## src/rtl/mem_port_arbiter.sv

```systemverilog
// Single-port SRAM arbiter shared by the fetch and memory stages.
// Data accesses win over fetch; each access runs WAIT_CYCLES cycles, then a one-cycle ready.
module mem_port_arbiter #(
    parameter int WAIT_CYCLES = 2,
    parameter int ADDR_W      = 16
) (
    input  logic              clk,
    input  logic              rst,
    input  logic              if_req,
    input  logic [31:0]       if_addr,
    output logic [31:0]       if_rdata,
    output logic              if_ready,
    output logic              if_freeze,
    input  logic              mem_rd_req,
    input  logic              mem_wr_req,
    input  logic [31:0]       mem_addr,
    input  logic [31:0]       mem_wdata,
    output logic [31:0]       mem_rdata,
    output logic              mem_ready,
    output logic              mem_freeze,
    output logic              sram_en,
    output logic              sram_we,
    output logic [ADDR_W-1:0] sram_addr,
    output logic [31:0]       sram_wdata,
    input  logic [31:0]       sram_rdata
);

    localparam int CNT_W = (WAIT_CYCLES > 1) ? $clog2(WAIT_CYCLES) : 1;

    typedef enum logic [1:0] {
        IDLE   = 2'b00,
        ACCESS = 2'b01,
        RESP   = 2'b10
    } state_t;

    state_t              state_r;
    state_t              state_next_s;
    logic [CNT_W-1:0]    cnt_r;
    logic                owner_data_r;
    logic                is_write_r;
    logic                grant_s;
    logic                grant_data_s;
    logic                last_s;
    logic                write_next_s;
    logic                mem_any_s;
    logic [31:0]         grant_addr_s;
    logic [ADDR_W-1:0]   sram_addr_r;
    logic [31:0]         sram_wdata_r;
    logic                sram_en_r;
    logic                sram_we_r;
    logic [31:0]         if_rdata_r;
    logic [31:0]         mem_rdata_r;
    logic                if_ready_r;
    logic                mem_ready_r;

    assign mem_any_s = mem_rd_req | mem_wr_req;

    // Arbitration and next-state decode
    always_comb begin
        state_next_s = state_r;
        grant_s      = 1'b0;
        grant_data_s = 1'b0;
        last_s       = (cnt_r == CNT_W'(WAIT_CYCLES - 1));
        case (state_r)
            IDLE: begin
                if (mem_any_s) begin
                    grant_s      = 1'b1;
                    grant_data_s = 1'b1;
                    state_next_s = ACCESS;
                end else if (if_req) begin
                    grant_s      = 1'b1;
                    state_next_s = ACCESS;
                end else begin
                    state_next_s = IDLE;
                end
            end
            ACCESS: begin
                if (last_s) begin
                    state_next_s = RESP;
                end else begin
                    state_next_s = ACCESS;
                end
            end
            RESP:    state_next_s = IDLE;
            default: state_next_s = IDLE;
        endcase
    end

    // Address source and write qualifier for the access about to start
    always_comb begin
        grant_addr_s = if_addr;
        write_next_s = is_write_r;
        if (grant_data_s) begin
            grant_addr_s = mem_addr;
        end else begin
            grant_addr_s = if_addr;
        end
        if (grant_s) begin
            write_next_s = grant_data_s & mem_wr_req;
        end else begin
            write_next_s = is_write_r;
        end
    end

    // State register
    always_ff @(posedge clk or negedge rst) begin
        if (!rst) begin
            state_r <= IDLE;
        end else begin
            state_r <= state_next_s;
        end
    end

    // Access sequencing, SRAM drive and response registers
    always_ff @(posedge clk or negedge rst) begin
        if (!rst) begin
            cnt_r        <= {CNT_W{1'b0}};
            owner_data_r <= 1'b0;
            is_write_r   <= 1'b0;
            sram_addr_r  <= {ADDR_W{1'b0}};
            sram_wdata_r <= 32'h0000_0000;
            sram_en_r    <= 1'b0;
            sram_we_r    <= 1'b0;
            if_rdata_r   <= 32'h0000_0000;
            mem_rdata_r  <= 32'h0000_0000;
            if_ready_r   <= 1'b0;
            mem_ready_r  <= 1'b0;
        end else begin
            if (grant_s) begin
                owner_data_r <= grant_data_s;
                is_write_r   <= write_next_s;
                sram_addr_r  <= grant_addr_s[ADDR_W+1:2];
                sram_wdata_r <= mem_wdata;
                cnt_r        <= {CNT_W{1'b0}};
            end else if (state_r == ACCESS) begin
                cnt_r <= cnt_r + CNT_W'(1);
            end
            sram_en_r   <= (state_next_s == ACCESS);
            sram_we_r   <= (state_next_s == ACCESS) & write_next_s;
            if_ready_r  <= (state_r == ACCESS) & last_s & ~owner_data_r;
            mem_ready_r <= (state_r == ACCESS) & last_s & owner_data_r;
            // sram_rdata is only valid in the final access cycle
            if ((state_r == ACCESS) && last_s && !is_write_r) begin
                if (owner_data_r) begin
                    mem_rdata_r <= sram_rdata;
                end else begin
                    if_rdata_r <= sram_rdata;
                end
            end
        end
    end

    assign sram_en    = sram_en_r;
    assign sram_we    = sram_we_r;
    assign sram_addr  = sram_addr_r;
    assign sram_wdata = sram_wdata_r;
    assign if_rdata   = if_rdata_r;
    assign mem_rdata  = mem_rdata_r;
    assign if_ready   = if_ready_r;
    assign mem_ready  = mem_ready_r;

    // Freeze releases in the ready cycle so the stage advances with the data
    assign if_freeze  = if_req & ~if_ready_r;
    assign mem_freeze = mem_any_s & ~mem_ready_r;

endmodule

```

## config.mk

```make
export PLATFORM = ihp-sg13g2
export DESIGN_NAME = mem_port_arbiter
export DESIGN_NICKNAME = d
export VERILOG_FILES = /design/src/rtl/mem_port_arbiter.sv
export SDC_FILE = /design/constraint.sdc
export NUM_CORES = 1
export LEC_CHECK = 0
export ABC_AREA = 1
export ABC_CLOCK_PERIOD_IN_PS = 2000
export BUFFER_PORTS_ARGS = -buffer_cell sg13g2_buf_2
export CAP_MARGIN = 40
export CORE_MARGIN = 24
export CORE_UTILIZATION = 49
export CTS_CLUSTER_SIZE = 7
export DETAILED_ROUTE_END_ITERATION = 10
export MAX_ROUTING_LAYER = Metal4
export PLACE_DENSITY = 0.82
export SYNTH_ARGS = -nofsm -noshare
export SYNTH_HDL_FRONTEND = slang
export SYNTH_SLANG_ARGS = --single-unit
```

## constraint.sdc

```tcl
create_clock -name clk -period 2 [get_ports clk]
set_clock_uncertainty 0.1 [all_clocks]
set_input_delay 0.5 -clock clk [delete_from_list [all_inputs] [get_ports clk]]
set_output_delay 0.5 -clock clk [all_outputs]
set_load 0.05 [all_outputs]
```

==> flow_summary_export.csv, run 1 <==
group,metric,value,unit
cts,cts-buffers-inserted,49,
floorplan,floorplan.initialDensity,50.0,%
timing,final_period_minus_worst_setup_slack,1.54,ns
finish,antenna_cells_inserted,0,
timing,final.setup.worst_slack,0.456,ns
global_route,grt_antenna_before_repair,0,
finish,post-route-cell-area,13700,um2
timing,max-slew-margin-rel,87.5,%
route,drt-total-wl,24900,um
global_route,wire_length_of_the_first_global_routing_pass,37300,um
route,wl_metal2,12400,um
floorplan,design.core.area,19900,um2
power_and_ir_drop,power.ir.vdd_worst,19.4,mV
cts,cts_tree,"done",
global_route,globalRoute.busiestLayer,"Metal2",
global_route,via_count_of_the_first_global_routing_pass,5114,
cts,worstSkewPairLatency,0.35,ns
worst_setup_path,worst-setup-path-type,"input port to output port",
cts,cts_hold_repair.buffers,0,
cts,clkSlewWorstSetupHoldPaths,0.02,ns
power_and_ir_drop,static_leakage_power,508,nW
synth,post_synth.cell_area_avg,17.4,um2
timing,period_share,77.2,%
worst_setup_path,worstSetupEndpoint,"mem_freeze",
worst_setup_path,worst_path_largest_cell_delay,0.15,ns
worst_setup_path,crit_buf_inv,2,
worst_setup_path,critical_path.startpoint_type,"input port",
cts,cts-root-to-sink-buffers,3,
synth,postSynthCellCount,573,
floorplan,rows,37,
finish,mostFrequentLayoutCell,"sg13g2_buf_2",
route,detailroute.wirelength.metal3,11800,um
placement,routability_congestion_estimate_from_global_placement,0.761,
worst_setup_path,endpoint_kind,"output port",
finish,layout.cells.most_common_list,"sg13g2_buf_2, sg13g2_nand2_2, sg13g2_dfrbpq_1, sg13g2_nand3_1, sg13g2_nand2_1",
route,vias,4810,
outcome,status,"complete, but fails checks",
timing,setup_violations,0,
global_route,global_route.usage.metal4,0.258,%
worst_setup_path,reg2reg_slack,0.47,ns
floorplan,n_tap_cell,0,
synth,synthDominantAreaCellType,"sg13g2_dfrbpq_1",
global_route,globalRoutemetal2Util,21.8,%
cts,postCtsSetupBuffers,0,
outcome,failed_checks,"max-fanout violations",
route,drc_errors,0,
timing,final-max-slew-violation-count,0,
worst_setup_path,cp_num_cells,4,
timing,rsz0062_at_grt,"false",
synth,synth.area.top_cells,"sg13g2_dfrbpq_1, sg13g2_nand2_2, sg13g2_nand3_1",
global_route,maximum_number_of_pins_on_one_net_before_global_route_repair,17,
timing,hold_ws,0.184,ns
placement,io_buffers,218,
synth,yosysWarnings,1,
worst_setup_path,worst-endpoint-required,1.40,ns
worst_setup_path,crit-reg2reg-launch,"state_r[0]",
worst_setup_path,reg2reg_depth,7,
finish,fillers,932,
finish,areaGrowthSynthToFinish,37.6,%
finish,layout-drive-gt1-share,44.8,%
floorplan,chipWidth,191,um
timing,setup-tns-final,0,ns
route,vias_per_cell,5.37,
power_and_ir_drop,power.density,990,nW/um2
cts,ctsRootBufferMaster,"sg13g2_buf_8",
flow_run,cap_viol_max_count,0,
global_route,global_route.usage.total,12.7,%
floorplan,fp.dieH,191,um
finish,utilization,68.8,%
timing,tightest_slew,0.313,ns
cts,cts.htree.levels,5,
placement,dpl-instance-area,12200,um2
worst_setup_path,capturing_point_of_the_worst_reg2reg_path,"if_rdata[27]",
worst_setup_path,critical_path.cell_chain,"buf_2, nor2_1, nor2_1, buf_2",
synth,yosys.cell_types.count,16,
route,antenna_violating_nets_post_route,0,
cts,clock-sinks,120,
route,drt_iter0_drc,208,
route,metal4_length,733,um
synth,synth_seq_area_share,58.9,%
synth,synthDominantCellAreaShare,58.9,%
placement,detailedPlacementHpwl,19900,um
worst_setup_path,arrival,0.94,ns
route,avgRoutedWirePerCell,27.8,um
synth,synth-seq-cells,120,
timing,fanout_violations,1,
timing,final-hold-violation-count,0,
finish,nNetsFinal,1022,
floorplan,design.portCount,251,
timing,max_clock_freq,648,MHz
worst_setup_path,timing.critical_path.max_delay_family,"simple AND/OR/NAND/NOR gates",
placement,dp_worst_setup_slack,0.200,ns
route,drtPass1Iterations,6,
worst_setup_path,critical_path.startpoint,"mem_rd_req",
global_route,globalRoutemetal3Util,15.3,%
synth,synth_nets,706,
synth,syn-cell-area,9970,um2
worst_setup_path,critical-path-slowest-cell,"sg13g2_nor2_1",
worst_setup_path,crit_fanout,3,
floorplan,die_area,36400,um2
cts,post_cts_resize_count,0,
worst_hold_path,holdCritPathClass,"flop to flop",
global_route,grt.overflow.total,0,
registers in the layout (all words and copies together), names as in the netlist:
register	flops
if_rdata	32
mem_rdata	32
sram_wdata	32
sram_addr	16
state_r	2
cnt_r	1
if_ready	1
is_write_r	1
mem_ready	1
owner_data_r	1
sram_we	1
layout make-up:
cell class	instances	area [um2]	share of cell area, %
multi-input cells	360	3340	24.4
repair buffers	301	2640	19.2
clock inverters	8	43.5	0.317
flip-flops and latches	120	5880	42.8
inverters	57	316	2.30
clock buffers	49	1500	11.0
cell families (layout without fill, tap and decap cells):
family                 count (synthesis)  in the layout  share of synthesized area, %
buffers and inverters                 93            415                          7.53
AO/OA/AOI/OAI                         36             36                          3.27
flip-flops                           120            120                          58.9
AND/OR/NAND/NOR                      324            324                          30.3
power by group:
group          internal (mW)  total (mW)  switching, mW
sequential              4.91        5.38          0.465
combinational           1.45        4.90           3.45
clock                   2.38        3.30          0.926
total                   8.74        13.6           4.84
cell usage after synthesis, drive strengths merged:
| master | n |
|---|---|
| nand2 | 202 |
| dfrbpq | 120 |
| nand3 | 97 |
| inv | 57 |
| buf | 36 |
| o21ai | 33 |
| nand2b | 16 |
| nor2 | 7 |
| a21oi | 3 |
| nor3 | 2 |
layer usage:
layer	up-vias	share of wire, %
Metal5	-	0
Metal4	0	2.9
Metal3	106	47
Metal2	2163	50
Metal1	2541	-
worst min-delay path by stage:
stage	startpoint	to	slack, ns	cells after the start
2_1_floorplan	is_write_r	is_write_r	0.18	2
3_3_place_gp	mem_rdata[4]	mem_rdata[4]	0.18	2
3_5_place_dp	if_rdata[14]	if_rdata[14]	0.18	2
4_1_cts	mem_rdata[21]	mem_rdata[21]	0.19	2
5_1_grt	mem_rdata[29]	mem_rdata[29]	0.19	2
6_report	mem_rdata[21]	mem_rdata[21]	0.18	2
through the flow:
step           cells  total power, mW
5_1_grt          895             14.2
6_report         895             13.6
3_5_place_dp     838             10.3
2_1_floorplan    573             8.71
4_1_cts          895             13.7
3_3_place_gp     836             10.2
worst reg2reg max path: stages, from the launching register on:
cell             delay [ns]
sg13g2_dfrbpq_1        0.22
sg13g2_nand3_1         0.18
sg13g2_nor2_2          0.24
sg13g2_nand2_2         0.24
sg13g2_buf_2           0.20
sg13g2_buf_2           0.16
sg13g2_nand2_2         0.05
sg13g2_nand2_2         0.04
No activity file was read; power rests on OpenSTA's default activity.
==> run 2: changes to the inputs <==
--- a/config.mk
+++ b/config.mk
@@ -6,7 +6,7 @@
 export NUM_CORES = 1
 export LEC_CHECK = 0
 export ABC_AREA = 1
-export ABC_CLOCK_PERIOD_IN_PS = 2000
+export ABC_CLOCK_PERIOD_IN_PS = 1480
 export BUFFER_PORTS_ARGS = -buffer_cell sg13g2_buf_2
 export CAP_MARGIN = 40
 export CORE_MARGIN = 24
==> constraint.sdc (replaced) <==
create_clock -name clk -period 1.48 [get_ports clk]
set_clock_uncertainty 0.1 [all_clocks]
set_input_delay 0.37 -clock clk [delete_from_list [all_inputs] [get_ports clk]]
set_output_delay 0.37 -clock clk [all_outputs]
set_load 0.05 [all_outputs]
==> flow_summary_export.csv, run 2 (synthesis results as in run 1) <==
group,metric,value,unit
floorplan,design.portCount,251,
power_and_ir_drop,share_comb_of_total_power,36.2,%
timing,fanout_violations,1,
route,drc_errors,0,
power_and_ir_drop,clkPwrFrac,24.3,%
cts,cts_hold_repair.buffers,0,
finish,multi_input_combinational_cell_area,3340,um2
timing,max_clock_freq,751,MHz
power_and_ir_drop,power.density,1330,nW/um2
worst_setup_path,crit-reg2reg-launch,"state_r[0]",
worst_setup_path,arrival,1.47,ns
finish,layout-drive-gt1-share,46.7,%
cts,worstSkewPairLatency,0.35,ns
placement,routability_congestion_estimate_from_global_placement,0.772,
outcome,failed_checks,"max-fanout violations",
route,drtPass1Iterations,4,
finish,mostFrequentLayoutCell,"sg13g2_buf_2",
floorplan,floorplan.initialDensity,50.0,%
cts,cts.htree.levels,5,
power_and_ir_drop,power.share.sequential,39.5,%
cts,ctsRootBufferMaster,"sg13g2_buf_8",
global_route,wire_length_of_the_first_global_routing_pass,38400,um
route,detailroute.wirelength.metal3,11700,um
global_route,global_route.usage.total,13.0,%
cts,postCtsSetupBuffers,0,
cts,cts-root-to-sink-buffers,3,
worst_setup_path,endpoint_kind,"flop",
timing,final_period_minus_worst_setup_slack,1.33,ns
power_and_ir_drop,power.ir.vdd_worst,19.1,mV
finish,antenna_cells_inserted,0,
route,antenna_violating_nets_post_route,0,
route,drt_iter0_drc,269,
cts,cts-buffers-inserted,49,
route,vias,4803,
timing,setup-tns-final,0,ns
placement,detailedPlacementHpwl,20300,um
cts,cts_tree,"done",
finish,layout.cells.most_common_list,"sg13g2_buf_2, sg13g2_nand2_2, sg13g2_dfrbpq_1, sg13g2_nand3_1, sg13g2_nand2_1",
floorplan,rows,37,
timing,hold_ws,0.0840,ns
timing,period_share,90.0,%
timing,final-max-slew-violation-count,0,
cts,clock-sinks,120,
power_and_ir_drop,power_switching,6.58,mW
placement,io_buffers,218,
worst_hold_path,holdCritPathClass,"input port to flop",
outcome,status,"complete, but fails checks",
route,vias_per_cell,5.35,
timing,setup_violations,0,
worst_setup_path,worst-setup-path-type,"flop to flop",
global_route,maximum_number_of_pins_on_one_net_before_global_route_repair,17,
global_route,grt_antenna_before_repair,0,
timing,final-hold-violation-count,0,
route,drt-total-wl,25100,um
cts,post_cts_resize_count,0,
route,avgRoutedWirePerCell,28.0,um
timing,tightest_slew,0.243,ns
floorplan,design.core.area,19900,um2
floorplan,fp.dieH,191,um
worst_setup_path,critical_path.startpoint,"state_r[0]",
floorplan,chipWidth,191,um
route,wl_metal2,12900,um
flow_run,cap_viol_max_count,0,
timing,max-slew-margin-rel,90.3,%
route,metal4_length,560,um
cts,clkSlewWorstSetupHoldPaths,0.02,ns
global_route,via_count_of_the_first_global_routing_pass,5229,
power_and_ir_drop,switching_share_of_power,35.7,%
finish,fillers,915,
floorplan,die_area,36400,um2
finish,nNetsFinal,1025,
floorplan,n_tap_cell,0,
worst_hold_path,min_from,"mem_wdata[26]",
timing,rsz0062_at_grt,"false",
global_route,grt.overflow.total,0,
worst_setup_path,crit_fanout,8,
worst_setup_path,worst-endpoint-required,1.62,ns
worst_setup_path,critical_path.startpoint_type,"flop",
finish,ff_latch_area,5880,um2
finish,areaGrowthSynthToFinish,38.7,%
power_and_ir_drop,static_leakage_power,510,nW
power_and_ir_drop,cellInternalPower,11.9,mW
[run 2: cell type report]
cell class / count / area share [%]
clock buffer: 49 / 10.9
clock inverter: 8 / 0.315
inverter: 57 / 2.28
multi-input combinational: 360 / 24.2
sequential: 120 / 42.5
timing repair buffer: 304 / 19.8
[run 2: worst max-delay path, cell delays in order, from the launching register on]
cell and delay, ns:
sg13g2_dfrbpq_1 0.22, sg13g2_nand3_1 0.21, sg13g2_nor2_2 0.11, sg13g2_buf_2 0.16, sg13g2_buf_1 0.20, sg13g2_nand3_1 0.16
sg13g2_nand2_2 0.06
[run 2: worst paths after layout]
check,end,slack (ns),depth (start not counted)
min in group asynchronous,mem_rdata[25],0.20,1
max reg2reg,if_rdata[8],0.15,6
min,sram_wdata[26],0.08,3
max in group asynchronous,if_rdata[3],0.69,3
min reg2reg,mem_rdata[30],0.19,2
max,if_rdata[8],0.15,6
[run 2: power groups by stage]
stage,sequential (mW),clock (mW),combinational [mW]
2_1_floorplan,9.65,0,2.11
3_3_place_gp,7.25,0,6.58
3_5_place_dp,7.29,0,6.74
4_1_cts,7.29,4.51,6.74
5_1_grt,7.41,4.70,7.19
6_report,7.28,4.48,6.68
[run 2: stage by stage]
step	utilization (%)	setup WS [ns]	power, mW	cells	instance area, um2
after floorplan	-	0.256	11.8	573	9970
after global placement	61.6	0.134	13.8	841	12300
after detailed placement	61.6	0.117	14.0	841	12300
after CTS	69.4	0.151	18.5	898	13800
after global routing	69.4	0.0622	19.3	898	13800
final	69.4	0.148	18.4	898	13800
[run 2: per-layer routing]
metal | global-route usage [%] | part of all wire [%]
Metal5 | - | 0
Metal4 | 0.0859 | 2.2
Metal3 | 15.7 | 47
Metal2 | 22.5 | 51
